## src/rtl/mjp_match_ctrl.sv

```systemverilog
// Match-level sequencer for the muk-jji-ppa game core: arms the core per game,
// tallies results and declares a first-to-WIN_TARGET winner or a draw-limit tie.
module mjp_match_ctrl #(
    parameter int WIN_TARGET = 3,
    parameter int MAX_DRAWS  = 7,
    parameter int HOLD_CYC   = 4
) (
    input  logic       CLK,
    input  logic       RST,
    input  logic       START,
    input  logic [1:0] AIN,
    input  logic [1:0] BIN,
    input  logic       RES_VALID,
    input  logic [1:0] RES_CODE,
    output logic       CORE_EN,
    output logic       CORE_CLR,
    output logic [3:0] A_SCORE,
    output logic [3:0] B_SCORE,
    output logic [3:0] DRAWS,
    output logic       MATCH_DONE,
    output logic [1:0] MATCH_WINNER,
    output logic [2:0] STATE
);

    typedef enum logic [2:0] {
        ST_IDLE   = 3'b000,
        ST_CLEAR  = 3'b001,
        ST_SETTLE = 3'b010,
        ST_PLAY   = 3'b011,
        ST_DONE   = 3'b100
    } state_t;

    localparam logic [3:0] WIN_T  = 4'(WIN_TARGET);
    localparam logic [3:0] DRAW_T = 4'(MAX_DRAWS);
    localparam logic [7:0] HOLD_T = 8'(HOLD_CYC);

    state_t     state;
    logic [7:0] hold_cnt;
    logic [3:0] a_new, b_new, d_new;
    logic       both_invalid, result_ok;

    assign STATE = state;

    always_comb begin
        a_new        = A_SCORE + {3'b000, RES_CODE == 2'b00};
        b_new        = B_SCORE + {3'b000, RES_CODE == 2'b01};
        d_new        = DRAWS   + {3'b000, RES_CODE == 2'b10};
        both_invalid = (AIN == 2'b11) && (BIN == 2'b11);
        result_ok    = RES_VALID && (RES_CODE != 2'b11);
    end

    always_ff @(posedge CLK) begin
        if (RST) begin
            state        <= ST_IDLE;
            hold_cnt     <= 8'd0;
            CORE_EN      <= 1'b0;
            CORE_CLR     <= 1'b0;
            A_SCORE      <= 4'd0;
            B_SCORE      <= 4'd0;
            DRAWS        <= 4'd0;
            MATCH_DONE   <= 1'b0;
            MATCH_WINNER <= 2'b00;
        end else begin
            CORE_CLR <= 1'b0;
            case (state)
                ST_IDLE: begin
                    if (START) begin
                        state        <= ST_CLEAR;
                        CORE_CLR     <= 1'b1;
                        A_SCORE      <= 4'd0;
                        B_SCORE      <= 4'd0;
                        DRAWS        <= 4'd0;
                        MATCH_WINNER <= 2'b00;
                    end
                end
                ST_CLEAR: state <= ST_SETTLE;
                ST_SETTLE: begin
                    // Arm only after both players show INVALID, so a held gesture never starts a game.
                    if (both_invalid) begin
                        state   <= ST_PLAY;
                        CORE_EN <= 1'b1;
                    end
                end
                ST_PLAY: begin
                    if (result_ok) begin
                        A_SCORE <= a_new;
                        B_SCORE <= b_new;
                        DRAWS   <= d_new;
                        CORE_EN <= 1'b0;
                        if (a_new == WIN_T || b_new == WIN_T || d_new == DRAW_T) begin
                            state      <= ST_DONE;
                            MATCH_DONE <= 1'b1;
                            hold_cnt   <= 8'd0;
                            if (a_new == WIN_T)      MATCH_WINNER <= 2'b01;
                            else if (b_new == WIN_T) MATCH_WINNER <= 2'b10;
                            else                     MATCH_WINNER <= 2'b11;
                        end else begin
                            state <= ST_SETTLE;
                        end
                    end
                end
                ST_DONE: begin
                    if (START && hold_cnt == HOLD_T) begin
                        state        <= ST_CLEAR;
                        CORE_CLR     <= 1'b1;
                        MATCH_DONE   <= 1'b0;
                        A_SCORE      <= 4'd0;
                        B_SCORE      <= 4'd0;
                        DRAWS        <= 4'd0;
                        MATCH_WINNER <= 2'b00;
                    end else if (hold_cnt < HOLD_T) begin
                        hold_cnt <= hold_cnt + 8'd1;
                    end
                end
                default: state <= ST_IDLE;
            endcase
        end
    end

endmodule

```

## config.mk

```make
export PLATFORM = ihp-sg13g2
export DESIGN_NAME = mjp_match_ctrl
export DESIGN_NICKNAME = d
export VERILOG_FILES = /design/src/rtl/mjp_match_ctrl.sv
export SDC_FILE = /design/constraint.sdc
export NUM_CORES = 1
export LEC_CHECK = 0
export BUFFER_PORTS_ARGS = -buffer_cell sg13g2_buf_2
export CAP_MARGIN = 40
export CORE_MARGIN = 24
export CORE_UTILIZATION = 40
export CTS_BUF_LIST = sg13g2_buf_8
export DETAILED_ROUTE_END_ITERATION = 16
export GPL_TIMING_DRIVEN = 0
export HOLD_SLACK_MARGIN = 0.1
export PLACE_DENSITY = 0.68
export SYNTH_ARGS = -nofsm -noshare
export SYNTH_HDL_FRONTEND = slang
export SYNTH_SLANG_ARGS = --single-unit
export TNS_END_PERCENT = 20
```

## constraint.sdc

```tcl
create_clock -name CLK -period 1.8 [get_ports CLK]
set_input_delay 0.27 -clock CLK [delete_from_list [all_inputs] [get_ports CLK]]
set_output_delay 0.27 -clock CLK [all_outputs]
set_load 0.02 [all_outputs]
```

==> results_dict.tcl, run 1 <==
set metrics [dict create \
    grt_first_pass_wirelength_um 8440 \
    worst-endpoint-required_ns 1.82 \
    cts_tree "built" \
    min_period_ns 1.62 \
    timing.final.setup_violations 0 \
    layout.nets 267 \
    pwr-share-clk_pct 25.3 \
    grt_pass1_vias 1398 \
    worst_ep_arrival_time_ns 1.65 \
    row_count 21 \
    drtAntennaViolNets 0 \
    dp_hpwl_um 4290 \
    route.detailed.vias_per_inst 5.51 \
    grt_use_total_pct 4.30 \
    antenna_violations_before_repair 0 \
    detailroute.via_count 1405 \
    route.detailed.wl_per_inst_um 20.7 \
    cts_buffers 5 \
    floorplan.die.width_um 132 \
    cpPeakStageDelay_ns 0.22 \
    route.metal3.wl_um 2340 \
    startpoint_type "register" \
    post_route_metal2_wirelength_um 2730 \
    cell_chain_of_the_critical_path "nor4_2 > nand4_1 > a221oi_1 > buf_2 > buf_2 > buf_1 > nand4_1 > xnor2_1 > nor2_1" \
    die-height_um 132 \
    nWellTaps 0 \
    gp_congestion 0.508 \
    cts_root_buf "sg13g2_buf_8" \
    grt.overflow.total 0 \
    worstHoldEndpoint "STATE[1]" \
    synthesis.area_per_instance_um2 15.1 \
    worst_r2r_path_depth 9 \
    worst_path_dominant_cell_family "simple AND/OR/NAND/NOR gates" \
    numPortBuffers 29 \
    yosys.area_share.xor_xnor_pct 3.08 \
    r2r-start "hold_cnt[3]" \
    critical_path.endpoint_type "register" \
    combinational_family_with_the_most_area_after_synthesis "simple AND/OR/NAND/NOR gates" \
    cts.clk_slew.worst_paths_ns 0.03 \
    clk-insertion-delay-late_ns 0.14 \
    cts_num_sinks 28 \
    metal4_wirelength_um 209 \
    synth_simple_gate_area_share_pct 30.1 \
    critical_path.max_fanout 8 \
    number_of_storage_elements_in_the_synthesis_netlist 28 \
    total_die_area_um2 17400 \
    r2r_setup_slk_ns 0.18 \
    worst_pin_slew_ns 0.243 \
    postLayoutCoreUtil_pct 51.8 \
    hold_class "reg2reg" \
    worst-setup-path-type "reg2reg" \
    pin_count_of_the_biggest_net_entering_global_routing 9 \
    layout_worst_path_cycle_share_pct 90.3 \
    synth.yosys.warnings 1 \
    synthesis.area_um2 2830 \
    insertedDiodeCount 0 \
    timing.max_slew.rel_slack_pct 90.3 \
    rr_endpoint "A_SCORE[1]" \
    synth_cells 187 \
    initial_core_util_pct 42.4 \
    seq_power_share_pct 63.8 \
    drv_slew 0 \
    synth-compound-area-share_pct 14.1 \
    drv_fanout 0 \
    timing.max_cap.violations 0 \
    drt_drc_violations_left 0 \
    first_iter_violations 66 \
    num-fill-cells 415 \
    status "finished clean" \
    static-leakage-power_uw 0.211 \
    synth_cell_type_count 27 \
    first_pass_iters 4 \
    net_switching_power_uw 243 \
    clock_tree.buffer_depth 2 \
    worst-path-buf-inv 3 \
    core_region_area_um2 6670 \
    cell_internal_pwr_uw 1110 \
    finalHoldViolations 0 \
    holdPathStages 1 \
    area_growth_syn_to_layout_pct 22.3 \
    hold_path_startpoint "STATE[2]" \
    power.density_nw_per_um2 393 \
    ir_drop_uv 2950 \
    cts-htree-levels 2 \
    layout-drive-gt1-share_pct 14.5 \
    post_synth_mux_area_share_pct 0.642 \
    share_comb_of_total_power_pct 10.9 \
    max_freq_mhz 616 \
    timing.clock.skew_ns 0.00192 \
    grt_setup_unrepaired "no" \
    boundaryPins 30 \
    seq_area_frac_synth_pct 48.6 \
    setup_tns_ns 0 \
    critical-path-slowest-cell "sg13g2_nand4_1" \
    drt-total-wl_um 5280 \
    net_switching_share_of_the_total_power_pct 17.9 \
]
-- power by group through the flow --
stage / registers [uW] / logic (uW) / clock network (uW)
after floorplan: 878 / 87.7 / 0
after global placement: 873 / 136 / 0
after detailed placement: 873 / 143 / 0
after CTS: 865 / 144 / 359
after global routing: 866 / 168 / 379
final: 866 / 148 / 343
-- area by class of cell --
cell class | instances | area [um^2] | share of cell area [%]
clock buffers | 5 | 118 | 3.41
inverters | 10 | 54.4 | 1.58
plain buffers | 5 | 38.1 | 1.10
tie cells | 28 | 203 | 5.88
flip-flops and latches | 28 | 1370 | 39.7
multi-input cells | 143 | 1350 | 39.2
repair buffers | 36 | 316 | 9.14
-- worst max-delay path by stage --
stage | startpoint | endpoint | slack (ns) | depth (start not counted)
2_1_floorplan | STATE[0] | A_SCORE[1] | 0.50 | 8
3_3_place_gp | START | A_SCORE[1] | 0.22 | 8
3_5_place_dp | START | A_SCORE[1] | 0.09 | 9
4_1_cts | hold_cnt[3] | A_SCORE[1] | 0.11 | 8
5_1_grt | hold_cnt[3] | A_SCORE[1] | 0.03 | 9
6_report | hold_cnt[3] | A_SCORE[1] | 0.18 | 9
-- layout by cell type (no fill, tap or decap) --
master / netlist / layout
sg13g2_a221oi_1: 1 / 1
sg13g2_or2_1: 2 / 2
sg13g2_nor4_1: 2 / 2
sg13g2_and4_1: 3 / 3
sg13g2_nor2_1: 28 / 28
sg13g2_buf_1: 4 / 10
sg13g2_xor2_1: 2 / 2
sg13g2_xnor2_1: 4 / 4
sg13g2_and2_1: 13 / 13
sg13g2_nand2_1: 16 / 16
sg13g2_buf_2: 1 / 31
sg13g2_mux2_1: 1 / 1
sg13g2_nor3_1: 12 / 12
sg13g2_tiehi: 1 / 28
sg13g2_nor2b_1: 2 / 2
sg13g2_nand2b_1: 5 / 5
sg13g2_a22oi_1: 6 / 6
sg13g2_a21o_1: 5 / 5
sg13g2_a21oi_1: 21 / 21
sg13g2_nand3_1: 2 / 2
sg13g2_and3_1: 2 / 2
sg13g2_nand4_1: 5 / 5
sg13g2_o21ai_1: 7 / 7
sg13g2_dfrbpq_1: 28 / 28
sg13g2_nor4_2: 1 / 1
sg13g2_inv_1: 10 / 10
sg13g2_nand3b_1: 3 / 3
sg13g2_buf_8: 0 / 5
-- state kept, by name, summed over array words and instances (netlist names) --
signal and count:
MATCH_WINNER 2, A_SCORE 4, hold_cnt 8, CORE_EN 1, CORE_CLR 1, MATCH_DONE 1
STATE 3, B_SCORE 4, DRAWS 4
-- kinds of logic (layout without fill, tap and decap cells) --
| kind of cell | Yosys count | in the layout |
|---|---|---|
| AO/OA/AOI/OAI | 40 | 40 |
| XOR/XNOR | 6 | 6 |
| buffers and inverters | 15 | 56 |
| flip-flops | 28 | 28 |
| multiplexers | 1 | 1 |
| other | 1 | 28 |
| AND/OR/NAND/NOR | 96 | 96 |
-- timing repair --
item	4_1_cts	5_1_grt
endpoints found under the setup margin	0	5
hold buffers	0	0
gates resized for setup	0	0
setup buffers	0	2
-- routing by layer --
layer   part of all wire (%)  track usage, %  vias to the layer above
Metal3                    44            6.93                       39
Metal4                   4.0               0                        0
Metal5                     0               0                        -
Metal1                     -               -                      777
Metal2                    52            10.7                      589
-- Yosys cell counts, drive strengths merged --
master | instances | share of area (%)
nand4 | 5 | 1.9
nand3 | 2 | 0.64
a21o | 5 | 2.2
nor3 | 12 | 3.9
tiehi | 1 | 0.26
nand2b | 5 | 1.6
nand3b | 3 | 1.3
nor2 | 28 | 7.2
xor2 | 2 | 1.0
o21ai | 7 | 2.2
dfrbpq | 28 | 49
or2 | 2 | 0.64
a221oi | 1 | 0.51
xnor2 | 4 | 2.1
inv | 10 | 1.9
nor4 | 3 | 1.5
a21oi | 21 | 6.7
mux2 | 1 | 0.64
and3 | 2 | 0.90
and2 | 13 | 4.2
nor2b | 2 | 0.64
nand2 | 16 | 4.1
buf | 5 | 1.3
a22oi | 6 | 2.3
and4 | 3 | 1.5
-- through the flow --
step                cells  total power [uW]  setup slack, ns  instance area [um^2]  hold slack, ns
finish                255              1360            0.175                  3450           0.252
global route          255              1410           0.0335                  3450           0.269
CTS                   253              1370            0.114                  3440           0.251
detailed placement    248              1020           0.0866                  3320           0.243
global placement      243              1010            0.215                  3280           0.274
floorplan             214               966            0.496                  3020           0.264
No activity file was read; power rests on OpenSTA's default activity.
==> run 2: changes to the inputs <==
--- a/config.mk
+++ b/config.mk
@@ -8,12 +8,12 @@
 export BUFFER_PORTS_ARGS = -buffer_cell sg13g2_buf_2
 export CAP_MARGIN = 40
 export CORE_MARGIN = 24
-export CORE_UTILIZATION = 40
+export CORE_UTILIZATION = 46
 export CTS_BUF_LIST = sg13g2_buf_8
 export DETAILED_ROUTE_END_ITERATION = 16
 export GPL_TIMING_DRIVEN = 0
 export HOLD_SLACK_MARGIN = 0.1
-export PLACE_DENSITY = 0.68
+export PLACE_DENSITY = 0.76
 export SYNTH_ARGS = -nofsm -noshare
 export SYNTH_HDL_FRONTEND = slang
 export SYNTH_SLANG_ARGS = --single-unit
==> constraint.sdc (replaced) <==
create_clock -name CLK -period 1.8 [get_ports CLK]
set_input_delay 0.09 -clock CLK [delete_from_list [all_inputs] [get_ports CLK]]
set_output_delay 0.09 -clock CLK [all_outputs]
set_load 0.02 [all_outputs]
==> results_dict.tcl, run 2 (synthesized netlist as in run 1, its figures left out) <==
set metrics [dict create \
    floorplan.die.width_um 126 \
    grt_first_pass_wirelength_um 8590 \
    worst_pin_slew_ns 0.265 \
    postLayoutCoreUtil_pct 58.4 \
    layout.nets 267 \
    setup_tns_ns 0 \
    hold_class "in2reg" \
    total_power_consumption_of_the_routed_design_uw 1360 \
    core_region_area_um2 5910 \
    antenna_violations_before_repair 0 \
    final_cell_mix "31 x sg13g2_buf_2, 28 x sg13g2_dfrbpq_1, 28 x sg13g2_tiehi, 28 x sg13g2_nor2_1, 21 x sg13g2_a21oi_1" \
    power.density_nw_per_um2 393 \
    r2r_setup_slk_ns 0.13 \
    grt_use_total_pct 4.89 \
    cts_root_buf "sg13g2_buf_8" \
    route.detailed.vias_per_inst 5.62 \
    drt_drc_violations_left 0 \
    first_iter_violations 126 \
    status "finished clean" \
    grt.overflow.total 0 \
    cts.hold.buffers_added 0 \
    grt_pass1_vias 1350 \
    postLayoutCellArea_um2 3450 \
    startpoint_type "register" \
    layout_worst_path_cycle_share_pct 93.0 \
    clock_tree.buffer_depth 2 \
    die-height_um 126 \
    most_frequent_standard_cell_in_the_layout_excluding_fill_and_tap_cells "sg13g2_buf_2" \
    timing.max_slew.rel_slack_pct 89.4 \
    drv_slew 0 \
    num-fill-cells 347 \
    drt-total-wl_um 5410 \
    layout-drive-gt1-share_pct 14.5 \
    detailroute.via_count 1432 \
    first_pass_iters 4 \
    drv_fanout 0 \
    hold_path_startpoint "RST" \
    rr_endpoint "A_SCORE[1]" \
    max_freq_mhz 597 \
    area.sequential_um2 1370 \
    worst-endpoint-required_ns 1.82 \
    route.detailed.wl_per_inst_um 21.2 \
    r2r-start "hold_cnt[3]" \
    cts_buffers 5 \
    boundaryPins 30 \
    pin_count_of_the_biggest_net_entering_global_routing 9 \
    worst-setup-path-type "reg2reg" \
    timing.final.setup_violations 0 \
    nWellTaps 0 \
    worst_ep_arrival_time_ns 1.69 \
    gp_congestion 0.515 \
    cts-htree-levels 2 \
    worst_path_dominant_cell_family "simple AND/OR/NAND/NOR gates" \
    critical_path.max_fanout 8 \
    timing.max_cap.violations 0 \
    cts_tree "built" \
    critical-path-slowest-cell "sg13g2_nand4_1" \
    initial_core_util_pct 47.8 \
    cpPeakStageDelay_ns 0.23 \
    worst_r2r_path_depth 9 \
    numPortBuffers 29 \
    finalHoldViolations 0 \
    row_count 20 \
    area_growth_syn_to_layout_pct 22.3 \
    holdPathStages 3 \
    cts_num_sinks 28 \
    min_period_ns 1.67 \
    cts.clk_slew.worst_paths_ns 0.03 \
    dp_hpwl_um 4310 \
    max_flop_register "hold_cnt" \
    insertedDiodeCount 0 \
    drtAntennaViolNets 0 \
    clk-insertion-delay-late_ns 0.14 \
    critical_path.endpoint_type "register" \
    ir_drop_uv 5330 \
    placed_cell_area_um2 3320 \
    holdWs_ns 0.189 \
    cell_chain_of_the_critical_path "nor4_2 > nand4_1 > a221oi_1 > buf_2 > buf_2 > buf_1 > nand4_1 > xnor2_1 > nor2_1" \
    worst-path-buf-inv 3 \
    total_die_area_um2 16000 \
    multi_input_comb_area_um2 1350 \
    grt_setup_unrepaired "no" \
    largest_reg_flops 8 \
    static-leakage-power_uw 0.166 \
    worstHoldEndpoint "hold_cnt[2]" \
    timing.clock.skew_ns 0.00154 \
]
## run 2: timing repair
| action | in CTS | in global routing |
|---|---|---|
| setup buffers | 0 | 2 |
| gates resized for setup | 0 | 0 |
| endpoints found under the setup margin | 0 | 3 |
## run 2: power by group
group          total [uW]  switching (uW)  internal (uW)
registers             865            8.33            857
clock network         345             140            205
logic                 148            96.9           51.4
total                1360             245           1110
## run 2: final cells by class
cell class	count	share of cell area, %
Sequential cell	28	39.7
Multi-Input combinational cell	143	39.2
Timing Repair Buffer	36	9.14
Tie cell	28	5.88
Clock buffer	5	3.41
Inverter	10	1.58
Buffer	5	1.10
## run 2: worst max-delay path by stage
stage | cells past startpoint | startpoint | endpoint
floorplan | 8 | STATE[0] | A_SCORE[1]
global placement | 7 | hold_cnt[3] | A_SCORE[1]
detailed placement | 8 | hold_cnt[3] | A_SCORE[1]
CTS | 8 | hold_cnt[3] | A_SCORE[1]
global route | 9 | hold_cnt[3] | A_SCORE[1]
finish | 9 | hold_cnt[3] | A_SCORE[1]
## run 2: per-layer routing
layer,up-vias,GRT usage [%],wire length (um)
Metal2,611,13.3,2980
Metal4,0,0,167
Metal1,780,-,-
Metal3,41,6.99,2250
Metal5,-,0,0
## run 2: worst register-to-register path, delay by kind of cell (launching register included)
family	cells	stage delay [ns]
simple gates	4	0.65
flops	1	0.18
buf+inv	3	0.39
compound gates	1	0.20
xor+xnor	1	0.13
## run 2: stage by stage
step / std cells / setup WS (ns)
2_1_floorplan: 214 / 0.496
3_3_place_gp: 243 / 0.261
3_5_place_dp: 248 / 0.0444
4_1_cts: 253 / 0.0369
5_1_grt: 255 / 0.0268
6_report: 255 / 0.126
==> run 3: changes to the inputs <==
--- a/config.mk
+++ b/config.mk
@@ -14,6 +14,7 @@
 export GPL_TIMING_DRIVEN = 0
 export HOLD_SLACK_MARGIN = 0.1
 export PLACE_DENSITY = 0.76
+export SETUP_SLACK_MARGIN = 0.4
 export SYNTH_ARGS = -nofsm -noshare
 export SYNTH_HDL_FRONTEND = slang
 export SYNTH_SLANG_ARGS = --single-unit
==> results_dict.tcl, run 3 (synthesized netlist as in run 1, its figures left out) <==
set metrics [dict create \
    area_growth_syn_to_layout_pct 25.7 \
    critical_path.endpoint_type "register" \
    floorplan.die.width_um 126 \
    drtAntennaViolNets 0 \
    drv_slew 0 \
    row_count 20 \
    r2r-start "hold_cnt[3]" \
    cts-htree-levels 2 \
    max_freq_mhz 716 \
    setup_tns_ns 0 \
    cts_root_buf "sg13g2_buf_8" \
    cts.clk_slew.worst_paths_ns 0.03 \
    max_flop_register "hold_cnt" \
    worst-endpoint-required_ns 1.82 \
    static-leakage-power_uw 0.162 \
    first_iter_violations 84 \
    ir_drop_uv 5650 \
    most_frequent_standard_cell_in_the_layout_excluding_fill_and_tap_cells "sg13g2_buf_2" \
    clock_tree.buffer_depth 2 \
    insertedDiodeCount 0 \
    cts_tree "built" \
    grt_use_total_pct 4.94 \
    layout_worst_path_cycle_share_pct 77.6 \
    worst_ep_arrival_time_ns 1.42 \
    pin_count_of_the_biggest_net_entering_global_routing 9 \
    min_period_ns 1.40 \
    postLayoutSetupSlackWorst_ns 0.404 \
    antenna_violations_before_repair 0 \
    metal4_wirelength_um 198 \
    pwr-share-clk_pct 25.0 \
    gp_congestion 0.515 \
    boundaryPins 30 \
    grt.overflow.total 0 \
    seq_power_share_pct 62.4 \
    route.detailed.vias_per_inst 5.62 \
    drt_drc_violations_left 0 \
    cts_num_sinks 28 \
    placement.setup.worst_slack_ns 0.0444 \
    core_region_area_um2 5910 \
    clk-insertion-delay-late_ns 0.14 \
    power.density_nw_per_um2 391 \
    largest_reg_flops 8 \
    cell_internal_pwr_uw 1140 \
    detailroute.via_count 1456 \
    route.detailed.wl_per_inst_um 21.3 \
    cts.hold.buffers_added 0 \
    grt_first_pass_wirelength_um 8700 \
    nWellTaps 0 \
    cts_buffers 5 \
    timing.max_slew.rel_slack_pct 89.1 \
    rr_endpoint "A_SCORE[1]" \
    numPortBuffers 29 \
    drt-total-wl_um 5510 \
    r2r_setup_slk_ns 0.40 \
    status "finished clean" \
    worstHoldEndpoint "hold_cnt[2]" \
    startpoint_type "register" \
    hold_path_startpoint "RST" \
    timing.clock.skew_ns 0.00265 \
    share_comb_of_total_power_pct 12.6 \
    final_cell_mix "32 x sg13g2_buf_2, 28 x sg13g2_tiehi, 28 x sg13g2_nor2_1" \
    initial_core_util_pct 47.8 \
    holdPathStages 3 \
    drv_fanout 0 \
    hold_class "in2reg" \
    layout-drive-gt1-share_pct 17.0 \
    worst_pin_slew_ns 0.272 \
    timing.final.setup_violations 0 \
    finalHoldViolations 0 \
    timing.max_cap.violations 0 \
    grt_pass1_vias 1376 \
    dp_hpwl_um 4310 \
    first_pass_iters 4 \
    worst-setup-path-type "reg2reg" \
    worst_r2r_path_depth 9 \
    net_switching_power_uw 252 \
    post_route_metal2_wirelength_um 3030 \
    layout.nets 271 \
    route.metal3.wl_um 2280 \
    die-height_um 126 \
    critical_path.max_fanout 6 \
    grt_setup_unrepaired "yes" \
    total_die_area_um2 16000 \
    net_switching_share_of_the_total_power_pct 18.2 \
]
-- run 3: power groups by stage --
stage | clock [uW] | sequential (uW) | combinational, uW
after global routing | 379 | 867 | 192
after detailed placement | 0 | 873 | 142
after floorplan | 0 | 878 | 87.7
after global placement | 0 | 873 | 134
after CTS | 359 | 865 | 159
final | 347 | 866 | 175
-- run 3: metal layers --
metal | vias to the layer above | track usage (%) | part of all wire (%)
Metal2 | 628 | 13.4 | 55
Metal3 | 40 | 7.10 | 41
Metal4 | 0 | 0 | 3.6
Metal5 | - | 0 | 0
Metal1 | 788 | - | -
-- run 3: what timing repair did --
item,4_1_cts,5_1_grt
setup endpoints to repair,12,19
setup buffers,4,2
pin swaps,5,4
resized for setup,5,5
-- run 3: area by class of cell --
cell class / instances / area [um^2]
fillers: 339 / 2360
flip-flops and latches: 28 / 1380
multi-input cells: 143 / 1360
repair buffers: 40 / 386
tie cells: 28 / 203
clock buffers: 5 / 118
inverters: 10 / 54.4
plain buffers: 5 / 52.6
-- run 3: how the worst max path moves through the flow --
stage	from	to
after floorplan	STATE[0]	A_SCORE[1]
after global placement	hold_cnt[3]	A_SCORE[1]
after detailed placement	hold_cnt[3]	A_SCORE[1]
after CTS	hold_cnt[6]	A_SCORE[1]
after global routing	hold_cnt[3]	A_SCORE[1]
final	hold_cnt[3]	A_SCORE[1]
-- run 3: metrics by stage --
step | utilization (%) | hold slack, ns | cell area [um^2] | power (uW) | instances
final | 60.0 | 0.187 | 3550 | 1390 | 259
after global routing | 60.0 | 0.200 | 3550 | 1440 | 259
after CTS | 59.2 | 0.182 | 3500 | 1380 | 257
after detailed placement | 56.1 | 0.249 | 3320 | 1020 | 248
after global placement | 55.5 | 0.274 | 3280 | 1010 | 243
after floorplan | - | 0.219 | 3020 | 966 | 214
-- run 3: critical path, stage by stage, from the launching register on --
cell and delay [ns]:
sg13g2_dfrbpq_2 0.18, sg13g2_nor4_2 0.16, sg13g2_nand4_1 0.19, sg13g2_a221oi_1 0.17, sg13g2_buf_2 0.13, sg13g2_buf_8 0.08
sg13g2_buf_16 0.07, sg13g2_nand4_1 0.10, sg13g2_xnor2_1 0.13, sg13g2_nor2_1 0.06
